--- src/rtl/multicycle_control.sv ---
// Multicycle MIPS main control FSM: sequences fetch/decode/execute/memory/writeback,
// with a timed memory handshake, bne support and illegal-opcode trapping.
module multicycle_control #(
    parameter int OPCODE_W        = 6,
    parameter int MEM_TIMEOUT     = 16,
    parameter bit TRAP_ON_ILLEGAL = 1'b1
) (
    input  logic                clk,
    input  logic                rst,
    input  logic [OPCODE_W-1:0] op_code,
    input  logic                mem_ready,
    output logic                pc_write,
    output logic                pc_write_eq,
    output logic                pc_write_ne,
    output logic                iord,
    output logic                mem_read,
    output logic                mem_write,
    output logic                ir_write,
    output logic                mem_to_reg,
    output logic                reg_dst,
    output logic                reg_write,
    output logic                alu_src_a,
    output logic [1:0]          alu_src_b,
    output logic                ext_zero,
    output logic [1:0]          alu_op,
    output logic [1:0]          pc_source,
    output logic                illegal_op,
    output logic                mem_timeout,
    output logic [3:0]          state
);

    typedef enum logic [3:0] {
        FETCH  = 4'd0,  DECODE = 4'd1,  M_ADDR = 4'd2,  M_RD   = 4'd3,
        M_WB   = 4'd4,  M_WR   = 4'd5,  R_EXEC = 4'd6,  R_WB   = 4'd7,
        BRANCH = 4'd8,  JUMP   = 4'd9,  I_EXEC = 4'd10, I_WB   = 4'd11,
        TRAP   = 4'd12
    } stateT;

    localparam logic [OPCODE_W-1:0] OP_RTYPE = OPCODE_W'(6'b000000);
    localparam logic [OPCODE_W-1:0] OP_LW    = OPCODE_W'(6'b100011);
    localparam logic [OPCODE_W-1:0] OP_SW    = OPCODE_W'(6'b101011);
    localparam logic [OPCODE_W-1:0] OP_BEQ   = OPCODE_W'(6'b000100);
    localparam logic [OPCODE_W-1:0] OP_BNE   = OPCODE_W'(6'b000101);
    localparam logic [OPCODE_W-1:0] OP_J     = OPCODE_W'(6'b000010);
    localparam logic [OPCODE_W-1:0] OP_ADDI  = OPCODE_W'(6'b001000);
    localparam logic [OPCODE_W-1:0] OP_ANDI  = OPCODE_W'(6'b001100);

    localparam bit         TIMEOUT_EN   = (MEM_TIMEOUT != 0);
    localparam logic [7:0] TIMEOUT_LAST = 8'((MEM_TIMEOUT == 0) ? 0 : MEM_TIMEOUT - 1);

    stateT               stateReg;
    logic [7:0]          waitCnt;
    logic [OPCODE_W-1:0] opLatch;
    logic                illegalFlag;
    logic                timeoutFlag;
    logic                inWait;
    logic                stallTimeout;

    assign inWait       = (stateReg == FETCH) || (stateReg == M_RD) || (stateReg == M_WR);
    // A ready on the last allowed cycle still completes normally.
    assign stallTimeout = TIMEOUT_EN && inWait && !mem_ready && (waitCnt == TIMEOUT_LAST);

    always_ff @(posedge clk) begin
        if (rst) begin
            stateReg    <= FETCH;
            waitCnt     <= 8'd0;
            opLatch     <= '0;
            illegalFlag <= 1'b0;
            timeoutFlag <= 1'b0;
        end else begin
            waitCnt <= (inWait && !mem_ready && !stallTimeout) ? 8'(waitCnt + 8'd1) : 8'd0;
            if (stallTimeout) begin
                stateReg    <= TRAP;
                timeoutFlag <= 1'b1;
            end else begin
                case (stateReg)
                    FETCH:  if (mem_ready) stateReg <= DECODE;
                    DECODE: begin
                        opLatch <= op_code;
                        case (op_code)
                            OP_RTYPE:        stateReg <= R_EXEC;
                            OP_LW, OP_SW:    stateReg <= M_ADDR;
                            OP_BEQ, OP_BNE:  stateReg <= BRANCH;
                            OP_J:            stateReg <= JUMP;
                            OP_ADDI, OP_ANDI: stateReg <= I_EXEC;
                            default: begin
                                if (TRAP_ON_ILLEGAL) begin
                                    stateReg    <= TRAP;
                                    illegalFlag <= 1'b1;
                                end else begin
                                    stateReg <= FETCH;
                                end
                            end
                        endcase
                    end
                    M_ADDR: stateReg <= (opLatch == OP_LW) ? M_RD : M_WR;
                    M_RD:   if (mem_ready) stateReg <= M_WB;
                    M_WR:   if (mem_ready) stateReg <= FETCH;
                    R_EXEC: stateReg <= R_WB;
                    I_EXEC: stateReg <= I_WB;
                    TRAP:   stateReg <= TRAP;
                    default: stateReg <= FETCH;
                endcase
            end
        end
    end

    always_comb begin
        pc_write    = 1'b0;
        pc_write_eq = 1'b0;
        pc_write_ne = 1'b0;
        iord        = 1'b0;
        mem_read    = 1'b0;
        mem_write   = 1'b0;
        ir_write    = 1'b0;
        mem_to_reg  = 1'b0;
        reg_dst     = 1'b0;
        reg_write   = 1'b0;
        alu_src_a   = 1'b0;
        alu_src_b   = 2'b00;
        ext_zero    = 1'b0;
        alu_op      = 2'b00;
        pc_source   = 2'b00;
        illegal_op  = 1'b0;
        mem_timeout = 1'b0;
        state       = 4'd0;
        if (!rst) begin
            illegal_op  = illegalFlag;
            mem_timeout = timeoutFlag;
            state       = stateReg;
            case (stateReg)
                FETCH: begin
                    mem_read  = 1'b1;
                    alu_src_b = 2'b01;
                    ir_write  = mem_ready;
                    pc_write  = mem_ready;
                end
                DECODE: alu_src_b = 2'b11;
                M_ADDR: begin
                    alu_src_a = 1'b1;
                    alu_src_b = 2'b10;
                end
                M_RD: begin
                    mem_read = 1'b1;
                    iord     = 1'b1;
                end
                M_WB: begin
                    reg_write  = 1'b1;
                    mem_to_reg = 1'b1;
                end
                M_WR: begin
                    mem_write = 1'b1;
                    iord      = 1'b1;
                end
                R_EXEC: begin
                    alu_src_a = 1'b1;
                    alu_op    = 2'b10;
                end
                R_WB: begin
                    reg_write = 1'b1;
                    reg_dst   = 1'b1;
                end
                BRANCH: begin
                    alu_src_a   = 1'b1;
                    alu_op      = 2'b01;
                    pc_source   = 2'b01;
                    pc_write_eq = (opLatch == OP_BEQ);
                    pc_write_ne = (opLatch == OP_BNE);
                end
                JUMP: begin
                    pc_write  = 1'b1;
                    pc_source = 2'b10;
                end
                I_EXEC: begin
                    alu_src_a = 1'b1;
                    alu_src_b = 2'b10;
                    ext_zero  = (opLatch == OP_ANDI);
                    alu_op    = (opLatch == OP_ANDI) ? 2'b11 : 2'b00;
                end
                I_WB: begin
                    reg_write = 1'b1;
                    ext_zero  = (opLatch == OP_ANDI);
                    alu_op    = (opLatch == OP_ANDI) ? 2'b11 : 2'b00;
                end
                default: ;
            endcase
        end
    end

endmodule

--- config.mk ---
export PLATFORM = ihp-sg13g2
export DESIGN_NAME = multicycle_control
export DESIGN_NICKNAME = d
export VERILOG_FILES = /design/src/rtl/multicycle_control.sv
export SDC_FILE = /design/constraint.sdc
export NUM_CORES = 1
export LEC_CHECK = 0
export BUFFER_PORTS_ARGS = -buffer_cell sg13g2_buf_2
export CAP_MARGIN = 20
export CORE_MARGIN = 20
export CORE_UTILIZATION = 55
export DETAILED_ROUTE_END_ITERATION = 12
export PLACE_DENSITY = 0.84
export SKIP_LAST_GASP = 1
export SLEW_MARGIN = 20
export SYNTH_ARGS = -nofsm -noshare
export SYNTH_HDL_FRONTEND = slang
export SYNTH_SLANG_ARGS = --single-unit
--- constraint.sdc ---
create_clock -name clk -period 1.3 [get_ports clk]
set_input_delay 0.195 -clock clk [delete_from_list [all_inputs] [get_ports clk]]
set_output_delay 0.195 -clock clk [all_outputs]
set_load 0.1 [all_outputs]
# --- Yosys cells after proc, flatten, opt, wreduce, memory -nomap -nowiden ---
# Index checks and enable logic that the tools add are counted.
totals:
  reg_bits: 20
  in_bits: 9
  out_inout_bits: 24
  word_cells: 106
classes:
  addsub: 1
  eq_ne: 30
  mux: 41
  bitwise: 3
  n_reduce_logical: 25
ops:
  columns: ["cell", "count"]
  rows:
  - ["one-hot mux 4 bit (8 select lines)", 1]
  - ["2-to-1 mux 1 bit", 25]
  - ["equality test 6 x 3 -> 1 bit, second input constant", 4]
  - ["equality test 4 bit, second input constant", 5]
  - ["2-to-1 mux 4 bit", 5]
  - ["one-hot mux 4 bit (5 select lines)", 1]
  - ["equality test 6 x 4 -> 1 bit, second input constant", 3]
  - ["equality test 6 bit, second input constant", 3]
  - ["OR reduction 2 bit", 9]
  - ["equality test 4 x 3 -> 1 bit, second input constant", 4]
  - ["one-hot mux 2 bit (3 select lines)", 2]
  - ["inequality test 3 bit, second input constant", 3]
  - ["AND reduction 3 bit", 3]
  - ["adder 8 x 1 -> 8 bit, second input constant", 1]
  - ["equality test 4 x 2 -> 1 bit, second input constant", 2]
  - ["equality test 8 x 4 -> 1 bit, second input constant", 1]
  - ["2-to-1 mux 2 bit", 4]
  - ["OR reduction 8 bit", 1]
  - ["equality test 6 x 2 -> 1 bit, second input constant", 1]
  - ["zero test 6 bit", 1]
  - ["inequality test 2 bit, second input constant", 3]
  - ["equality test 4 x 1 -> 1 bit, second input constant", 1]
  - ["zero test 4 bit", 1]
  - ["one-hot mux 2 bit (2 select lines)", 1]
  - ["other kinds (9)", 15]

# --- Longest topological paths before layout ---
# Gate-level depths: netlist (run 1).
logic_depth:
  depth_word: 9
  depth_mapped: 7
  depth_no_buf: 5

# --- Least setup slack after synthesis (run 1) ---
# OpenSTA, ideal clock, no wires.
synth_timing:
  path_kind: "flip-flop to output port"
  startpoint: "register stateReg[1]"
  endpoint: "output port pc_write_eq"
  arrival_ns: 2.783
  required_time_ns: 1.105
  slack_ns: -1.678
  path_stages_with_launch: 7
  path_buffers: 2
  path_cell_list: "dfrbpq_1 -> buf_8 -> buf_2 -> nand2b_1 -> nor4_1 -> nand3_1 -> nor2_1"
synth_via:
  elab_chain_len: 3
synth_rtl:
  columns: ["item", "line_no", "source"]
  rows:
  - ["start: declaration", "51", "stateT stateReg;"]
  - ["start signal: assignment", "96", "M_ADDR: stateReg <= (opLatch == OP_LW) ? M_RD : M_WR;"]
  - ["equality test 4 bit", "131", "case (stateReg)"]
  - ["2-to-1 mux 1 bit", "131", null]
  - ["2-to-1 mux 1 bit", "127", "if (!rst) begin"]
  - ["end: declaration", "13", "output logic pc_write_eq,"]
# No other way between the ends.

# --- Worst setup path after layout (run 1) ---
layout_timing:
  startpoint: "register stateReg[1]"
  endpoint: "register waitCnt[2]"
layout_via:
  elab_chain_len: 9
  elab_cells_between_ends: 11
  classes_between: "eq/ne: 2; bitwise: 1; reduce/logical: 8"
layout_rtl:
  columns: ["item", "line_no", "source"]
  rows:
  - ["equality test 4 x 2 -> 1 bit / zero test 4 bit (equally long branches)", "59", "assign inWait = (stateReg == FETCH) || (stateReg == M_RD) || (stateReg == M_WR);"]
  - ["logical OR 1 bit", "59", null]
  - ["logical OR 1 bit *", "59", null]
  - ["logical AND 1 bit *", "61, 71", null]
  - ["logical AND 1 bit", "61", "assign stallTimeout = TIMEOUT_EN && inWait && !mem_ready && (waitCnt == TIMEOUT_LAST);"]
  - ["zero test 1 bit", "71", "waitCnt <= (inWait && !mem_ready && !stallTimeout) ? 8'(waitCnt + 8'd1) : 8'd0;"]
  - ["logical AND 1 bit *", "71", null]
  - ["NOT 1 bit (no source line) *", null, null]
  - ["OR reduction 2 bit (no source line) *", null, null]
  - ["end signal: assignment", "71", null]
  - ["end: declaration", "52", "logic [7:0] waitCnt;"]
# Every way passes the cells marked *; elsewhere a longest branch is shown, timed or not.
# A chain may end at the register's enable or synchronous reset.

==> metrics, run 1 <==
vias in the first global route=1479; crit path to=waitCnt[2]$_SDFF_PP0_; GRT overflow=0; FF-to-FF End=waitCnt[2]$_SDFF_PP0_; Relative slew margins=87.2%; global-route wire length before repair=9920 um; R2R depth=8; Final Util=94.8%; synth-to-layout area growth=55.5%; crit-path max FO=6; number of remaining DRC errors=0; gr usage total=8.06%; GP Congestion=0.539; CP startpoint kind=register; Final Hold Viols=0; crit path kind=reg2reg; Root Driver=buf_2; P_leak=61.6 nW; register area share after synthesis=39.8%; TritonCTS clock tree=done; number of buffers added on ports=32; n_diodes=0; status=finished, violations left; period utilisation layout=102%; clk slew on worst S/H paths=0.07 ns; later-pin clock latency in the skew report=0.20 ns; final worst path period need=1.33 ns; final wirelength=7980 um; layout filler cell count=76; Final Slew Violations=0; initial antenna violation count=0; commonest non-fill, non-tap cell in the layout=buf_2; Clock H-tree levels=2; Cell Rows=16; Critical Path RT=1.37 ns; Core ar.=4040 um2; Clock Path Buffers=2; Hold WC Path Type=in2reg; Post-DP HPWL=4680 um; Final #Nets=271; clk_skew=0.00991 ns; Syn Area/Cell=13.7 um2; die height=107 um; Worst R2R Setup Slack=-0.03 ns; Die W=107 um; flops & latches, synth=20; most frequent cells in the layout=30 x buf_2, 26 x buf_1, 20 x tiehi; max-fanout violation count=0; violated checks=negative setup slack; largest net degree at the start of global routing=9; Most Crowded Layer GR=Metal2; grt Metal4 use=0.130%; Metal2 GRT Util=21.8%; r2r startpoint=stateReg[1]$_SDFFE_PP0P_; total number of vias=1730; Post-Syn Instances=179; Metal3 global-route usage=11.6%; power per cell area=755 nW/um2; setup TNS=-0.184 ns; worst IR drop on VDD=0.00606 V; Synth Warn #=1; Setup Viol. Count Final=11; Num CTS Buffers=5; Worst Slack Setup Final=-0.0309 ns; Netlist cell types=30; Routed WL per cell=30.3 um; fmax=751 MHz; Worst Path Arrival=1.40 ns; RSZ-0062 raised after global routing=yes; I/O pin cnt=33; Worst Max-Slew Pin Slew=0.320 ns; router iterations before antenna repair=4; Die ar.=11400 um2; Crit. Startpoint=stateReg[1]$_SDFFE_PP0P_; final antenna-violating net count=0; Initial Util=61.0%; CTS sink count=20; layout cell share with drive strength beyond 1=36.1%; DR iter-0 viols=202; CP Capture Type=register; Mapped Area=2460 um2; Max-Cap Viols=0; DR vias/cell=6.58; Tapcells=0
metrics by stage:
step	hold slack (ns)	total power [W]	std cells	setup WS, ns	area (um2)
2_1_floorplan	0.260	0.00198	198	-0.764	2730
6_report	0.203	0.00289	263	-0.0309	3830
3_3_place_gp	0.273	0.00234	239	0.135	3460
5_1_grt	0.184	0.00298	263	-0.138	3830
3_5_place_dp	0.296	0.00239	239	0.0689	3460
4_1_cts	0.189	0.00268	253	0.00369	3630
how the worst min path moves through the flow:
stage	startpoint	endpoint	slack [ns]	depth (start not counted)
after floorplan	timeoutFlag$_SDFFE_PP0P_	timeoutFlag$_SDFFE_PP0P_	0.26	2
after global placement	timeoutFlag$_SDFFE_PP0P_	timeoutFlag$_SDFFE_PP0P_	0.27	2
after detailed placement	illegalFlag$_SDFFE_PP0P_	illegalFlag$_SDFFE_PP0P_	0.30	2
after CTS	op_code[2]	opLatch[2]$_SDFFE_PP0P_	0.19	3
after global routing	op_code[0]	opLatch[0]$_SDFFE_PP0P_	0.18	3
final	op_code[2]	opLatch[2]$_SDFFE_PP0P_	0.20	3
synth_stat cells:
cell type	n	area [um2]
a21oi_1	14	127
a21oi_2	1	14.5
a221oi_1	4	58.1
a22oi_1	3	32.5
and2_1	5	45.4
and3_1	1	12.7
and4_1	1	14.5
buf_1	7	50.8
buf_2	1	9.07
buf_8	2	47.2
dfrbpq_1	20	980
inv_1	11	59.9
nand2_1	20	145
nand2_2	1	10.9
nand2b_1	7	63.5
nand2b_2	1	14.5
nand3_1	6	54.4
nand4_1	2	21.8
nor2_1	25	181
nor2b_1	10	90.7
nor3_1	7	63.5
nor4_1	9	98.0
nor4_2	1	21.8
o21ai_1	4	36.3
or2_1	3	27.2
or3_1	1	12.7
or4_1	1	14.5
tiehi	1	7.26
xnor2_1	3	43.5
xor2_1	7	102
timing repair:
| action | in CTS | in global routing |
|---|---|---|
| pin swaps | 8 | 16 |
| hold buffers | 0 | 0 |
| resized for setup | 13 | 30 |
| setup endpoints to repair | 12 | 26 |
| setup buffers | 6 | 10 |
| cloned | 0 | 0 |
report_power, final:
group / switching (W) / internal (W)
clock network: 0.000149 / 0.000103
registers: 0.0000853 / 0.000983
logic: 0.00100 / 0.000567
total: 0.00124 / 0.00165
state kept, by name, indices dropped and copies added, names as in the netlist:
signal,cells
waitCnt,8
opLatch,6
stateReg,4
illegalFlag,1
timeoutFlag,1
final cells by class:
| cell class | count | area, um2 | area share (%) |
|---|---|---|---|
| multi-input cells | 137 | 1480 | 38.7 |
| repair buffers | 67 | 1080 | 28.1 |
| flip-flops and latches | 20 | 994 | 26.0 |
| tie cells | 20 | 145 | 3.79 |
| clock buffers | 8 | 67.1 | 1.75 |
| inverters | 11 | 61.7 | 1.61 |
worst max-delay path, cell delays in order, from the launching register on:
cell and delay, ns:
dfrbpq_2 0.23, buf_2 0.09, buf_2 0.08, xor2_1 0.17, a21oi_2 0.11, nor4_2 0.21
nand2b_2 0.12, buf_8 0.12, nor2_2 0.08
metal layers:
layer   vias up  wire [um]
Metal5        -         28
Metal4        4       1140
Metal3      170       3060
Metal2      789       3740
Metal1      767          -
kinds of logic after synthesis:
family | share of synthesized area (%)
and+or+nand+nor | 36.3
AOI/OAI and AO/OA | 10.9
buffers and inverters | 6.78
DFF | 39.8
xor gates and xnor gates | 5.90
other | 0.295
Note: power is estimated with default switching activity, not from simulation.
==> run 2: changes to the inputs <==
- CORE_UTILIZATION: 55 -> 50
- PLACE_DENSITY: 0.84 -> 0.81
- TNS_END_PERCENT: unset -> 10
- clock period: 1.3 -> 1.14 ns (I/O delays scaled with it)
==> run 2 against run 1 <==
Against the previous run:
- the flow still finishes with violations (negative setup slack)
- first-iteration DRC count grew 84%
- worst hold slack lost 0.011 ns
- sequential share of layout area shrank 1.6 points
- core utilization shrank 4.2 points
- cell count grew 5.3%
- via count grew 15%
- largest power group unchanged
==> metrics, run 2 (synthesis results as in run 1) <==
Hold WC Path Type=in2reg; largest net degree at the start of global routing=9; n_diodes=0; TritonCTS clock tree=done; max FFs per register=8; Worst Path Arrival=1.53 ns; max-fanout violation count=0; CP Capture Type=register; router iterations before antenna repair=5; DR iter-0 viols=371; Max-Cap Viols=0; clk slew on worst S/H paths=0.04 ns; worst IR drop on VDD=0.00648 V; Setup Viol. Count Final=35; final worst path period need=1.46 ns; commonest non-fill, non-tap cell in the layout=buf_1; GP Congestion=0.545; Clock Path Buffers=2; Metal3 global-route usage=12.6%; Worst Max-Slew Pin Slew=0.355 ns; crit path kind=reg2reg; Post-DP HPWL=5190 um; Initial Util=55.0%; number of buffers added on ports=32; final antenna-violating net count=0; most frequent cells in the layout=45 x buf_1, 21 x nor2_1, 20 x nand2_1, 20 x tiehi, 18 x buf_16; initial antenna violation count=0; Die ar.=12100 um2; DR vias/cell=7.20; Critical Path RT=1.21 ns; Tapcells=0; clk_skew=0.00588 ns; layout filler cell count=116; later-pin clock latency in the skew report=0.20 ns; status=finished, violations left; Most Crowded Layer GR=Metal2; crit-path max FO=3; Relative slew margins=85.8%; I/O pin cnt=33; RSZ-0062 raised after global routing=yes; period utilisation layout=128%; Worst Slack Setup Final=-0.323 ns; Routed WL per cell=34.9 um; number of remaining DRC errors=0; final wirelength=9670 um; P_leak=77.7 nW; Metal2 GRT Util=25.6%; CP startpoint kind=register; Root Driver=buf_4; Num CTS Buffers=5; setup TNS=-6.92 ns; layout cell share with drive strength beyond 1=24.9%; gr usage total=9.42%; vias in the first global route=1694; Final Hold Viols=0; global-route wire length before repair=12500 um; Final #Nets=288; Final Slew Violations=0; GRT overflow=0; power per cell area=911 nW/um2; Regs by FF count=waitCnt: 8 flops, opLatch: 6 flops, stateReg: 4 flops; Core ar.=4470 um2; grt Metal4 use=1.45%; CTS sink count=20; synth-to-layout area growth=64.8%; Reg with most FFs=waitCnt; total number of vias=1994; Clock H-tree levels=2; Die W=110 um; die height=110 um; Cell Rows=17; fmax=683 MHz; violated checks=negative setup slack; hold_ws=0.192 ns
-- run 2: cell type report --
type	count	area, um2	area share [%]
repair buffers	84	1380	34.1
inverters	11	59.9	1.48
multi-input cells	137	1410	34.7
tie cells	20	145	3.58
clock buffers	5	72.6	1.79
flip-flops and latches	20	987	24.3
-- run 2: stage by stage --
stage          instance area [um2]  setup slack, ns  cells  util, %  power [W]
2_1_floorplan                 2670           -0.900    198        -    0.00220
3_3_place_gp                  3730           0.0284    252     83.3    0.00288
3_5_place_dp                  3730           -0.105    252     83.3    0.00295
4_1_cts                       3950           -0.170    268     88.4    0.00339
5_1_grt                       4060           -0.407    277     90.7    0.00379
6_report                      4060           -0.323    277     90.7    0.00370
-- run 2: path summary, 6_finish.rpt --
check                                 from                       end  slack, ns  cells past startpoint
setup / recovery  stateReg[1]$_SDFFE_PP0P_  stateReg[1]$_SDFFE_PP0P_      -0.32                      9
hold / removal                  op_code[5]   opLatch[5]$_SDFFE_PP0P_       0.19                      3
setup reg to reg  stateReg[1]$_SDFFE_PP0P_  stateReg[1]$_SDFFE_PP0P_      -0.32                      9
hold reg to reg   timeoutFlag$_SDFFE_PP0P_  timeoutFlag$_SDFFE_PP0P_       0.31                      2
-- run 2: report_power, final --
part | switching, W | internal [W]
clock | 0.000178 | 0.000162
sequential | 0.000107 | 0.00112
combinational | 0.00127 | 0.000860
total | 0.00155 | 0.00214
-- run 2: metal layers --
metal	vias to the layer above	part of all wire [%]	wire length [um]
Metal5	-	1.4	136
Metal4	27	21	2000
Metal3	272	37	3530
Metal2	895	41	4000
Metal1	800	-	-
-- run 2: timing repair --
action | CTS | global route
pin swaps | 7 | 8
endpoints found under the setup margin | 35 | 38
hold buffers | 0 | 0
gates cloned | 0 | 0
setup buffers | 11 | 10
gates resized for setup | 13 | 7
-- run 2: worst max-delay path, stage by stage, from the launching register on --
cell      delay, ns
dfrbpq_2       0.20
buf_1          0.11
buf_1          0.11
xor2_1         0.20
a21oi_2        0.14
nor4_2         0.16
buf_1          0.12
buf_1          0.10
nand2_1        0.09
a21oi_1        0.09
